==> config.mk <==
export PLATFORM = ihp-sg13g2
export DESIGN_NAME = gshare_branch_predictor_ctrl_flat
export DESIGN_NICKNAME = d
export VERILOG_FILES = /design/src/rtl/gshare_branch_predictor_ctrl_if.sv /design/src/rtl/gshare_branch_predictor_ctrl.sv /design/src/flat_wrapper.sv
export SDC_FILE = /design/constraint.sdc
export NUM_CORES = 1
export LEC_CHECK = 0
export BUFFER_PORTS_ARGS = -buffer_cell sg13g2_buf_2
export CAP_MARGIN = 15
export CORE_UTILIZATION = 46
export CTS_CLUSTER_SIZE = 4
export DETAILED_ROUTE_END_ITERATION = 10
export GPL_ROUTABILITY_DRIVEN = 1
export GPL_TIMING_DRIVEN = 0
export PLACE_DENSITY = 0.71
export SLEW_MARGIN = 20
export SYNTH_ARGS = -nofsm -noshare
export SYNTH_HDL_FRONTEND = slang
export SYNTH_SLANG_ARGS = --single-unit
==> constraint.sdc <==
create_clock -name clk -period 2.1 [get_ports clk]
set_input_delay 0.315 -clock clk [delete_from_list [all_inputs] [get_ports clk]]
set_output_delay 0.315 -clock clk [all_outputs]
set_load 0.01 [all_outputs]
==> src/rtl/gshare_branch_predictor_ctrl_if.sv <==
// rtl/gshare_branch_predictor_ctrl_if.sv - lookup/resolve signal bundle between pipeline and gshare predictor
interface gshare_branch_predictor_ctrl_if #(
  parameter int GHR_BITS = 4
);
  logic                ready;
  logic                lk_valid;
  logic [31:0]         lk_pc;
  logic                pred_valid;
  logic                pred_taken;
  logic [GHR_BITS-1:0] pred_ghr;
  logic                rs_valid;
  logic [31:0]         rs_pc;
  logic [GHR_BITS-1:0] rs_ghr;
  logic                rs_pred;
  logic                rs_taken;
  logic                mispredict;
  logic [GHR_BITS-1:0] arch_ghr;

  // Pipeline side: issues lookups from IF and resolves from ID_EX.
  modport master (
    input  ready, pred_valid, pred_taken, pred_ghr, mispredict, arch_ghr,
    output lk_valid, lk_pc, rs_valid, rs_pc, rs_ghr, rs_pred, rs_taken
  );

  // Predictor side.
  modport slave (
    output ready, pred_valid, pred_taken, pred_ghr, mispredict, arch_ghr,
    input  lk_valid, lk_pc, rs_valid, rs_pc, rs_ghr, rs_pred, rs_taken
  );
endinterface

==> src/rtl/gshare_branch_predictor_ctrl.sv <==
// rtl/gshare_branch_predictor_ctrl.sv - gshare direction predictor with speculative/committed history and PHT init sweep
module gshare_branch_predictor_ctrl #(
  parameter int GHR_BITS = 4,
  parameter int IDX_BITS = 4,
  parameter int PC_LSB   = 2
) (
  input  logic                          clk,
  input  logic                          reset,
  gshare_branch_predictor_ctrl_if.slave bus
);
  localparam int DEPTH = 1 << IDX_BITS;

  typedef enum logic {S_INIT, S_RUN} state_e;

  state_e              state_q, state_d;
  logic [IDX_BITS-1:0] init_ptr_q, init_ptr_d;
  logic [GHR_BITS-1:0] spec_ghr_q, spec_ghr_d;
  logic [GHR_BITS-1:0] arch_ghr_q, arch_ghr_d;
  logic [GHR_BITS-1:0] pred_ghr_q, pred_ghr_d;
  logic                pred_valid_q, pred_valid_d;
  logic                pred_taken_q, pred_taken_d;
  logic                mispredict_q, mispredict_d;
  logic                ready_q, ready_d;

  logic [1:0]          pht_q [DEPTH];
  logic                pht_we;
  logic [IDX_BITS-1:0] pht_waddr;
  logic [1:0]          pht_wdata;

  logic                lk_acc, rs_acc, rs_mis, lk_bit;
  logic [IDX_BITS-1:0] lk_idx, rs_idx;
  logic [1:0]          rs_cnt;

  // Nothing is accepted until the init sweep has finished.
  assign lk_acc = (state_q == S_RUN) && bus.lk_valid;
  assign rs_acc = (state_q == S_RUN) && bus.rs_valid;
  assign rs_mis = rs_acc && (bus.rs_pred != bus.rs_taken);

  // History is zero-extended into the index width before hashing with the PC.
  assign lk_idx = bus.lk_pc[PC_LSB +: IDX_BITS] ^ IDX_BITS'(spec_ghr_q);
  assign rs_idx = bus.rs_pc[PC_LSB +: IDX_BITS] ^ IDX_BITS'(bus.rs_ghr);
  assign lk_bit = pht_q[lk_idx][1];
  assign rs_cnt = pht_q[rs_idx];

  // Next-state logic: init sweep, then lookups and resolves with repair priority.
  always_comb begin
    state_d      = state_q;
    init_ptr_d   = init_ptr_q;
    spec_ghr_d   = spec_ghr_q;
    arch_ghr_d   = arch_ghr_q;
    pred_ghr_d   = pred_ghr_q;
    pred_taken_d = pred_taken_q;
    pred_valid_d = 1'b0;
    mispredict_d = 1'b0;
    pht_we       = 1'b0;
    pht_waddr    = init_ptr_q;
    pht_wdata    = 2'b01;
    case (state_q)
      S_INIT: begin
        pht_we     = 1'b1;
        init_ptr_d = init_ptr_q + 1'b1;
        if (init_ptr_q == '1) state_d = S_RUN;
      end
      S_RUN: begin
        if (rs_acc) begin
          pht_we    = 1'b1;
          pht_waddr = rs_idx;
          if (bus.rs_taken) pht_wdata = (rs_cnt == 2'b11) ? 2'b11 : rs_cnt + 2'd1;
          else              pht_wdata = (rs_cnt == 2'b00) ? 2'b00 : rs_cnt - 2'd1;
          arch_ghr_d   = {arch_ghr_q[GHR_BITS-2:0], bus.rs_taken};
          mispredict_d = rs_mis;
        end
        // A mispredict squashes the concurrent lookup; the repair owns spec_ghr.
        if (lk_acc && !rs_mis) begin
          pred_valid_d = 1'b1;
          pred_taken_d = lk_bit;
          pred_ghr_d   = spec_ghr_q;
          spec_ghr_d   = {spec_ghr_q[GHR_BITS-2:0], lk_bit};
        end
        if (rs_mis) spec_ghr_d = {bus.rs_ghr[GHR_BITS-2:0], bus.rs_taken};
      end
      default: state_d = S_INIT;
    endcase
    ready_d = (state_d == S_RUN);
  end

  // FSM state and registered outputs.
  always_ff @(posedge clk) begin
    if (reset) begin
      state_q      <= S_INIT;
      init_ptr_q   <= '0;
      spec_ghr_q   <= '0;
      arch_ghr_q   <= '0;
      pred_ghr_q   <= '0;
      pred_valid_q <= 1'b0;
      pred_taken_q <= 1'b0;
      mispredict_q <= 1'b0;
      ready_q      <= 1'b0;
    end else begin
      state_q      <= state_d;
      init_ptr_q   <= init_ptr_d;
      spec_ghr_q   <= spec_ghr_d;
      arch_ghr_q   <= arch_ghr_d;
      pred_ghr_q   <= pred_ghr_d;
      pred_valid_q <= pred_valid_d;
      pred_taken_q <= pred_taken_d;
      mispredict_q <= mispredict_d;
      ready_q      <= ready_d;
    end
  end

  // PHT storage; contents are established by the init sweep, so no reset here.
  always_ff @(posedge clk) begin
    if (pht_we) pht_q[pht_waddr] <= pht_wdata;
  end

  assign bus.ready      = ready_q;
  assign bus.pred_valid = pred_valid_q;
  assign bus.pred_taken = pred_taken_q;
  assign bus.pred_ghr   = pred_ghr_q;
  assign bus.mispredict = mispredict_q;
  assign bus.arch_ghr   = arch_ghr_q;

  // PC bits outside the index window do not take part in the hash.
  logic unused_pc_bits;
  assign unused_pc_bits = ^{bus.lk_pc[31:PC_LSB+IDX_BITS], bus.lk_pc[PC_LSB-1:0],
                            bus.rs_pc[31:PC_LSB+IDX_BITS], bus.rs_pc[PC_LSB-1:0]};
endmodule

==> src/flat_wrapper.sv <==
// flat-port wrapper written by rule: the top's interface ports become plain ports
module gshare_branch_predictor_ctrl_flat 
#(
  parameter int GHR_BITS = 4,
  parameter int IDX_BITS = 4,
  parameter int PC_LSB   = 2
)
  (clk, reset, bus_ready, bus_pred_valid, bus_pred_taken, bus_pred_ghr, bus_mispredict, bus_arch_ghr, bus_lk_valid, bus_lk_pc, bus_rs_valid, bus_rs_pc, bus_rs_ghr, bus_rs_pred, bus_rs_taken);
  gshare_branch_predictor_ctrl_if #(.GHR_BITS(GHR_BITS)) bus_i ();
  input  logic clk;
  input  logic reset;
  output wire logic [$bits(bus_i.ready)-1:0] bus_ready;
  output wire logic [$bits(bus_i.pred_valid)-1:0] bus_pred_valid;
  output wire logic [$bits(bus_i.pred_taken)-1:0] bus_pred_taken;
  output wire logic [$bits(bus_i.pred_ghr)-1:0] bus_pred_ghr;
  output wire logic [$bits(bus_i.mispredict)-1:0] bus_mispredict;
  output wire logic [$bits(bus_i.arch_ghr)-1:0] bus_arch_ghr;
  input wire logic [$bits(bus_i.lk_valid)-1:0] bus_lk_valid;
  input wire logic [$bits(bus_i.lk_pc)-1:0] bus_lk_pc;
  input wire logic [$bits(bus_i.rs_valid)-1:0] bus_rs_valid;
  input wire logic [$bits(bus_i.rs_pc)-1:0] bus_rs_pc;
  input wire logic [$bits(bus_i.rs_ghr)-1:0] bus_rs_ghr;
  input wire logic [$bits(bus_i.rs_pred)-1:0] bus_rs_pred;
  input wire logic [$bits(bus_i.rs_taken)-1:0] bus_rs_taken;
  assign bus_ready = bus_i.ready;
  assign bus_pred_valid = bus_i.pred_valid;
  assign bus_pred_taken = bus_i.pred_taken;
  assign bus_pred_ghr = bus_i.pred_ghr;
  assign bus_mispredict = bus_i.mispredict;
  assign bus_arch_ghr = bus_i.arch_ghr;
  assign bus_i.lk_valid = bus_lk_valid;
  assign bus_i.lk_pc = bus_lk_pc;
  assign bus_i.rs_valid = bus_rs_valid;
  assign bus_i.rs_pc = bus_rs_pc;
  assign bus_i.rs_ghr = bus_rs_ghr;
  assign bus_i.rs_pred = bus_rs_pred;
  assign bus_i.rs_taken = bus_rs_taken;
  gshare_branch_predictor_ctrl #(.GHR_BITS(GHR_BITS), .IDX_BITS(IDX_BITS), .PC_LSB(PC_LSB)) u_core (.clk(clk), .reset(reset), .bus(bus_i));
endmodule
==> results.cfg, run 1 <==
[run_status]
status = completed

[floorplan]
rows = 28
io_pins = 86
core-area_um2 = 11600
taps = 0
die_area_um2 = 21100
die_h_um = 145
start_util = 0.480
die_w_um = 145

[min_path]
min_from = reset
hp-class = primary input to flip-flop

[worst_setup_path]
crit_start = bus_rs_ghr[2]
slowest_delay_ps = 280
cp_top_family = buffers and inverters
timing.rr.start = u_core.state_q$_SDFF_PP0_
worst_path_max_delay_cell = mux4_1
worstPathMaxFanout = 8
crit_arrival_ps = 2010
worst_ep_required_time_ps = 2210
worstSetupPathType = primary input to flip-flop
start_kind = primary input
crit_path_end_kind = flip-flop
crit_path_cell_trace = buf_2 -> xor2_1 -> buf_8 -> buf_2 -> mux4_1 -> a22oi_1 -> and2_1 -> buf_4 -> a21oi_2 -> buf_8 -> buf_1 -> o21ai_1
crit_buf_inv = 6

[synth]
syn_inst = 333
syn_area_um2 = 5590
synth.top_cells.by_count = nand2_1 (56), dfrbpq_1 (52), o21ai_1 (50)
synth_area_leaders = dfrbpq_1 (46%), mux4_1 (8.9%), o21ai_1 (8.1%)
synth_seq_area_share = 0.456
synth-seq-cells = 52
synth_flop_cell = dfrbpq_1
syn_avg_cell_area_um2 = 16.8
synth_most_common_cell = nand2_1
synth.top_cell.area_share = 0.456
ys_types = 28
synth_top_cell_by_area = dfrbpq_1
yosysWarnings = 1

[layout]
layout-drive-gt1-share = 0.109
synthToLayoutAreaGrowth_pct = 17.0
fin_util = 0.562
nets = 520
antenna_cells = 0

[cts]
insertion_delay_ps = 240
root_buffer = buf_4
cts-htree-levels = 3
cts_buffers = 9
clk_path_buf_depth = 2
cts.hold.buffers_added = 0
cts_num_sinks = 52
cts_tree = built
path_clk_slew_ps = 50

[timing]
fmax_mhz = 524
finalCritPeriodShare = 0.908
drv_fanout = 0
drv_slew = 0
finalSetupViolations = 0
final.setup_skew_ps = 3.30
worstMarginPinSlew_ps = 400
rsz0062_at_grt = no
final_hold_viol_count = 0
fin_crit_ps = 1910
max-slew-margin-rel = 0.840

[drt]
wirelength_um = 11000
drtPass1Iterations = 4
ant_nets = 0
wl_per_cell_um = 24.6
vias = 2706
post-route-drc-count = 0
drt_iter0_markers = 177
via_per_inst = 6.04

[pwr]
vdd_drop_max_mv = 4.25
cellPowerDensity_nw_per_um2 = 302
leakagePower_nw = 343
power_mw = 1.98

[global_route]
overflow = 0
grt_antenna_before_repair = 0
grt_util_all_layers = 0.0734
grt_pass1_vias = 2758
grt_max_degree = 9
grt_pass1_wl_um = 17600

[job]
maxCapViolations = 0

[placed_design]
dp_hpwl_um = 8730
gp_congestion = 0.462
io_buffers = 28
layout make-up:
class,instances,area [µm²]
clock buffer,9,131
buffer,16,192
sequential,52,2550
fill,675,5100
tie,52,377
inverter,12,65.3
multi-input combinational,252,2770
clock inverter,4,21.8
timing repair buffer,51,425
worst paths after layout:
check | endpoint | slack, ps | cells past startpoint
hold reg to reg | u_core.bus.pred_taken$_SDFFE_PP0P_ | 300 | 2
setup reg to reg | u_core.pht_q[7][0]$_DFFE_PP_ | 490 | 8
setup / recovery | u_core.pht_q[5][0]$_DFFE_PP_ | 190 | 12
hold / removal | u_core.bus.pred_taken$_SDFFE_PP0P_ | 230 | 2
where the power goes:
group	switching (mW)	internal, mW	total [mW]
combinational	0.125	0.120	0.245
clock	0.210	0.164	0.374
sequential	0.0133	1.34	1.36
sequential cells by signal, indices dropped and copies added, names as in the netlist:
signal	flops
u_core.spec_ghr_q	4
u_core.bus.pred_ghr	4
u_core.pht_q	32
u_core.init_ptr_q	4
u_core.bus.pred_taken	1
u_core.bus.pred_valid	1
u_core.state_q	1
u_core.bus.mispredict	1
u_core.bus.arch_ghr	4
kinds of logic after synthesis:
kind of cell    count (synthesis)  synth area share
xor+xnor                       11            0.0286
other cells                     1           0.00130
compound gates                 94             0.162
mux                            24             0.124
flops                          52             0.456
simple gates                  123             0.181
buf+inv                        28            0.0461
worst register-to-register path, delay by kind of cell (launching register included):
kind,cells,stage delay (ps)
buffers and inverters,2,300
AOI/OAI and AO/OA,3,430
muxes,1,200
DFF,1,210
and+or+nand+nor,2,350
stage by stage:
stage / worst slack, ps / area [µm²] / hold slack (ps) / TNS (ps) / std cells
2_1_floorplan: 412 / 5960 / 272 / 0 / 384
6_report: 193 / 6530 / 227 / 0 / 448
3_5_place_dp: -418 / 6310 / 288 / -7870 / 426
3_3_place_gp: 64.1 / 6210 / 283 / 0 / 412
5_1_grt: 110 / 6530 / 198 / 0 / 448
4_1_cts: 17.5 / 6480 / 213 / 0 / 441
placed cells by master (no fill, tap or decap), drive strengths merged, types with 7 or more instances in the layout:
master	netlist	routed
inv	12	16
nand2b	16	16
nand2	57	57
buf	16	76
a22oi	7	7
nor2	11	11
xor2	7	7
tiehi	1	52
a21oi	31	31
and2	19	19
o21ai	50	50
dfrbpq	52	52
mux4	13	13
mux2	11	11
metal layers:
metal / vias up / share of wire / wire length (µm) / track usage
Metal1: 1394 / - / - / -
Metal2: 1253 / 0.51 / 5640 / 0.187
Metal3: 59 / 0.45 / 4960 / 0.114
Metal4: 0 / 0.036 / 399 / 0.00196
Metal5: - / 0 / 0 / 0
what timing repair did:
action | 4_1_cts | 5_1_grt
gates resized for setup | 0 | 2
pin swaps | 2 | 2
cloned | 0 | 0
setup buffers | 2 | 7
endpoints found under the setup margin | 16 | 16
Note: power is estimated with default switching activity, not from simulation.
==> run 2, diff against run 1 <==
--- a/config.mk
+++ b/config.mk
@@ -13,6 +13,7 @@
 export GPL_ROUTABILITY_DRIVEN = 1
 export GPL_TIMING_DRIVEN = 0
 export PLACE_DENSITY = 0.71
+export REMOVE_ABC_BUFFERS = 1
 export SLEW_MARGIN = 20
 export SYNTH_ARGS = -nofsm -noshare
 export SYNTH_HDL_FRONTEND = slang
==> run 2 against run 1 <==
Compared with the run above:
- clock-buffer cell count unchanged
- critical path depth decreased by 1
- final area decreased by 2.4%
- first-iteration DRC count decreased by 1.7%
- setup slack got worse by 5.3 ps
- clock power increased by 4%
- sequential share of layout area increased by 0.94 points
- cell count decreased by 2.7%
- total power decreased by 0.44%
- combinational power decreased by 9.0%
- worst hold slack improved by 41 ps
- clock skew increased by 3.8 ps
- highest routed layer unchanged
==> results.cfg, run 2 (synthesis gave the netlist of run 1 again) <==
[run_status]
status = completed

[global_route]
grtUsagemetal3 = 0.109
top_usage_layer = Metal2
grt_pass1_vias = 2655
grt_antenna_before_repair = 0
overflow = 0
grt_pass1_wl_um = 17400
grtUsagemetal4 = 0.000872
grt_util_metal2 = 0.190
grt_max_degree = 9
grt_util_all_layers = 0.0725

[placed_design]
gp_congestion = 0.507
postPlaceCellArea_um2 = 6220
io_buffers = 29
dp_hpwl_um = 8410

[timing]
drv_fanout = 0
worstMarginPinSlew_ps = 492
drv_slew = 0
finalCritPeriodShare = 0.910
fin_crit_ps = 1910
final.setup_skew_ps = 7.09
finalSetupViolations = 0
fmax_mhz = 523
final_hold_viol_count = 0
rsz0062_at_grt = no
max-slew-margin-rel = 0.804

[floorplan]
die_h_um = 145
die_area_um2 = 21100
die_w_um = 145
start_util = 0.480
core-area_um2 = 11600
rows = 28
taps = 0
io_pins = 86

[pwr]
power_mw = 1.97
cellPowerDensity_nw_per_um2 = 308
vdd_drop_max_mv = 5.84
leakagePower_nw = 350

[cts]
cts_tree = built
insertion_delay_ps = 240
cts-htree-levels = 3
root_buffer = buf_4
path_clk_slew_ps = 50
cts_buffers = 9
clk_path_buf_depth = 2
cts_num_sinks = 52

[layout]
synthToLayoutAreaGrowth_pct = 14.2
largest_reg_flops = 32
layout_commonest_cell = nand2_1
top_register = u_core.pht_q
final_cell_mix = nand2_1 (56), dfrbpq_1 (52), tiehi (52)
final_area_um2 = 6380
nets = 508
antenna_cells = 0
layout-drive-gt1-share = 0.108

[worst_setup_path]
worstSetupPathType = primary input to flip-flop
crit_buf_inv = 5
cp_top_family = buffers and inverters
timing.rr.start = u_core.state_q$_SDFF_PP0_
cpMostUsedCell = buf_2
worst_ep_required_time_ps = 2220
worstPathMaxFanout = 8
slowest_delay_ps = 270
crit_path_end_kind = flip-flop
worst_path_max_delay_cell = mux4_1
crit_path_cell_trace = buf_2 -> xor2_1 -> buf_1 -> mux4_1 -> a22oi_1 -> nand2_2 -> buf_1 -> a21oi_2 -> buf_2 -> buf_2 -> o21ai_1
start_kind = primary input
crit_start = bus_rs_ghr[2]
crit_arrival_ps = 2030

[drt]
drt_iter0_markers = 174
vias = 2610
via_per_inst = 5.99
wl_per_cell_um = 24.7
ant_nets = 0
post-route-drc-count = 0
drtPass1Iterations = 4
wirelength_um = 10800

[min_path]
hp-class = primary input to flip-flop
min_from = bus_rs_ghr[2]

[job]
maxCapViolations = 0
run 2: path summary, 6_finish.rpt:
| check | endpoint | slack, ps | cells after the start |
|---|---|---|---|
| worst min-delay path | u_core.spec_ghr_q[3]$_SDFFE_PP0P_ | 270 | 3 |
| worst max register to register | u_core.pht_q[7][0]$_DFFE_PP_ | 250 | 10 |
| worst min register to register | u_core.bus.pred_ghr[2]$_SDFFE_PP0P_ | 300 | 2 |
| worst max-delay path | u_core.pht_q[4][0]$_DFFE_PP_ | 190 | 11 |
run 2: cell type report:
cell class / count / area, µm²
timing repair buffer: 55 / 463
clock inverter: 4 / 21.8
clock buffer: 9 / 131
multi-input combinational: 252 / 2770
sequential: 52 / 2550
inverter: 12 / 65.3
tie: 52 / 377
fill: 679 / 5250
run 2: worst register-to-register path: cells and delay by family (launching register included):
kind	cells	stage delay, ps
buf+inv	4	600
simple gates	3	520
compound gates	2	230
flops	1	190
mux	1	190
run 2: timing repair:
item | in CTS | in global routing
setup buffers | 0 | 0
setup endpoints to repair | 8 | 8
hold buffers | 0 | 0
gates resized for setup | 1 | 5
run 2: per-layer routing:
| metal | vias up | wire length (µm) |
|---|---|---|
| Metal1 | 1373 | - |
| Metal2 | 1168 | 5620 |
| Metal3 | 69 | 4670 |
| Metal5 | - | 0 |
| Metal4 | 0 | 480 |
run 2: report_power, final:
part / total [mW] / internal (mW) / switching, mW
registers: 1.35 / 1.34 / 0.0123
clock network: 0.390 / 0.164 / 0.226
logic: 0.223 / 0.101 / 0.122
total: 1.97 / 1.61 / 0.360
run 2: per-stage QoR:
stage	hold WS (ps)	setup slack (ps)	setup TNS [ps]	utilization	cells
finish	268	188	0	0.548	436
CTS	262	8.21	0	0.548	436
floorplan	272	3.81	0	-	368
detailed placement	289	-347	-4880	0.534	423
global placement	285	-703	-17230	0.518	397
global route	253	78.3	0	0.548	436
==> run 3, diff against run 2 <==
--- a/config.mk
+++ b/config.mk
@@ -12,7 +12,7 @@
 export DETAILED_ROUTE_END_ITERATION = 10
 export GPL_ROUTABILITY_DRIVEN = 1
 export GPL_TIMING_DRIVEN = 0
-export PLACE_DENSITY = 0.71
+export PLACE_DENSITY = 0.74
 export REMOVE_ABC_BUFFERS = 1
 export SLEW_MARGIN = 20
 export SYNTH_ARGS = -nofsm -noshare
==> constraint.sdc (replaced) <==
create_clock -name clk -period 1.7 [get_ports clk]
set_input_delay 0.255 -clock clk [delete_from_list [all_inputs] [get_ports clk]]
set_output_delay 0.255 -clock clk [all_outputs]
set_load 0.01 [all_outputs]
==> run 3 against run 2 <==
Compared with the run above:
- global-route usage is essentially flat
- total power is 25% higher
- sequential share of layout area fell by 1.6 points
- sequential power is 24% higher
- largest power group unchanged
- critical path depth is 1 higher
- critical endpoint is now u_core.pht_q[15][0]$_DFFE_PP_
- sequential cell count stayed put
- via count increased by 6.6%
- critical path type unchanged
- final area increased by 4.0%
- combinational power grew 42%
- clock skew decreased by 3.6 ps
==> results.cfg, run 3 (synthesis gave the netlist of run 1 again) <==
[layout]
multi_input_area_um2 = 2810
fin_util = 0.570
synthToLayoutAreaGrowth_pct = 18.8
layout-drive-gt1-share = 0.163
top_register = u_core.pht_q
seq_area_um2 = 2550
layout_commonest_cell = nand2_1
num-fill-cells = 619
nets = 520
final_cell_mix = nand2_1 (54), dfrbpq_1 (52), tiehi (52)
largest_reg_flops = 32
antenna_cells = 0

[cts]
clk_path_buf_depth = 2
path_clk_slew_ps = 50
cts.hold.buffers_added = 0
insertion_delay_ps = 240
root_buffer = buf_4
cts-htree-levels = 3
cts_tree = built
cts_buffers = 9
cts_num_sinks = 52

[worst_setup_path]
start_kind = primary input
crit_path_cell_trace = buf_2 -> xor2_1 -> buf_1 -> buf_8 -> mux4_1 -> a22oi_1 -> and2_2 -> buf_4 -> a21oi_2 -> buf_8 -> buf_4 -> o21ai_1
worst_path_max_delay_cell = mux4_1
slowest_delay_ps = 250
r2r_end = u_core.pht_q[15][0]$_DFFE_PP_
crit_arrival_ps = 1770
worstSetupPathType = primary input to flip-flop
reg2reg_depth = 9
rrSetupSlack_ps = 140
crit_path_end_kind = flip-flop
worstPathMaxFanout = 8
worst_ep_required_time_ps = 1800
timing.rr.start = u_core.state_q$_SDFF_PP0_

[timing]
fmax_mhz = 602
hold_ws_ps = 215
fin_ws_ps = 37.9
finalSetupViolations = 0
final_hold_viol_count = 0
drv_fanout = 0
drv_slew = 0
fin_crit_ps = 1660
max-slew-margin-rel = 0.820
worstMarginPinSlew_ps = 450
final.setup_skew_ps = 3.54
finalCritPeriodShare = 0.978
tns_ps = 0

[global_route]
grt_antenna_before_repair = 0
overflow = 0
grt_max_degree = 9
grt_pass1_vias = 2673
grt_util_all_layers = 0.0722
grt_pass1_wl_um = 17500

[pwr]
p_int_mw = 2.01
vdd_drop_max_mv = 4.63
p_comb_frac = 0.129
clock_power_share = 0.193
leakagePower_nw = 348
p_seq_frac = 0.679
switching_share = 0.182
switching_power_mw = 0.449
cellPowerDensity_nw_per_um2 = 371
power_mw = 2.46

[min_path]
hp-class = primary input to flip-flop
min_path_cells = 3
min_from = bus_rs_ghr[2]
whs_endpoint = u_core.spec_ghr_q[3]$_SDFFE_PP0P_

[floorplan]
taps = 0
core-area_um2 = 11600
start_util = 0.480
die_w_um = 145
io_pins = 86
die_h_um = 145
die_area_um2 = 21100
rows = 28

[placed_design]
dp_hpwl_um = 8550
io_buffers = 29
gp_congestion = 0.518
post-place-ws_ps = -703

[job]
maxCapViolations = 0

[drt]
drtPass1Iterations = 4
post-route-drc-count = 0
wirelength_um = 11200
vias = 2783
wl_per_cell_um = 24.9
ant_nets = 0
via_per_inst = 6.21
drt_iter0_markers = 214

[run_status]
status = completed
-- run 3: cell types whose count changed in the layout (fill, tap and decap cells not counted), sizes merged --
cell and delta:
buf +12
-- run 3: repair_timing --
action,CTS,global route
pin swaps,2,8
endpoints found under the setup margin,33,36
setup buffers,4,10
gates resized for setup,28,13
-- run 3: routing by layer --
layer	track usage	vias to the layer above	routed length, µm
Metal1	-	1397	-
Metal2	0.184	1278	5740
Metal3	0.108	108	4780
Metal4	0.00698	0	657
Metal5	0	-	0
-- run 3: metrics by stage --
step | instances | cell area (µm²)
after global placement | 397 | 6030
after CTS | 438 | 6510
after floorplan | 368 | 5760
final | 448 | 6640
after detailed placement | 422 | 6210
after global routing | 448 | 6640
-- run 3: worst max path at each step --
| stage | from | endpoint | slack [ps] | cells past startpoint |
|---|---|---|---|---|
| 5_1_grt | bus_rs_ghr[2] | u_core.pht_q[11][0]$_DFFE_PP_ | -20 | 12 |
| 3_5_place_dp | bus_rs_ghr[2] | u_core.pht_q[5][0]$_DFFE_PP_ | -700 | 11 |
| 4_1_cts | bus_rs_ghr[0] | u_core.pht_q[11][0]$_DFFE_PP_ | 2 | 11 |
| 6_report | bus_rs_ghr[2] | u_core.pht_q[15][0]$_DFFE_PP_ | 40 | 12 |
| 3_3_place_gp | bus_rs_ghr[2] | u_core.pht_q[10][0]$_DFFE_PP_ | -1110 | 7 |
| 2_1_floorplan | bus_rs_pc[4] | u_core.pht_q[0][0]$_DFFE_PP_ | -340 | 6 |
-- run 3: layout make-up --
| class | instances | share of cell area |
|---|---|---|
| Multi-Input combinational cell | 252 | 0.423 |
| Sequential cell | 52 | 0.384 |
| Inverter | 12 | 0.00984 |
| Clock buffer | 9 | 0.0197 |
| Timing Repair Buffer | 67 | 0.104 |
| Tie cell | 52 | 0.0569 |
| Clock inverter | 4 | 0.00328 |
-- run 3: power groups by stage --
stage / clock [mW] / sequential, mW / combinational (mW)
finish: 0.475 / 1.67 / 0.317
global route: 0.538 / 1.67 / 0.343
CTS: 0.487 / 1.67 / 0.297
detailed placement: 0 / 1.70 / 0.270
global placement: 0 / 1.70 / 0.256
floorplan: 0 / 1.69 / 0.189
-- run 3: critical path: cells and delay by family --
kind,cells,cell delay [ps]
AO/OA/AOI/OAI,3,350
multiplexers,1,250
AND/OR/NAND/NOR,1,160
XOR/XNOR,1,120
buffers and inverters,6,630
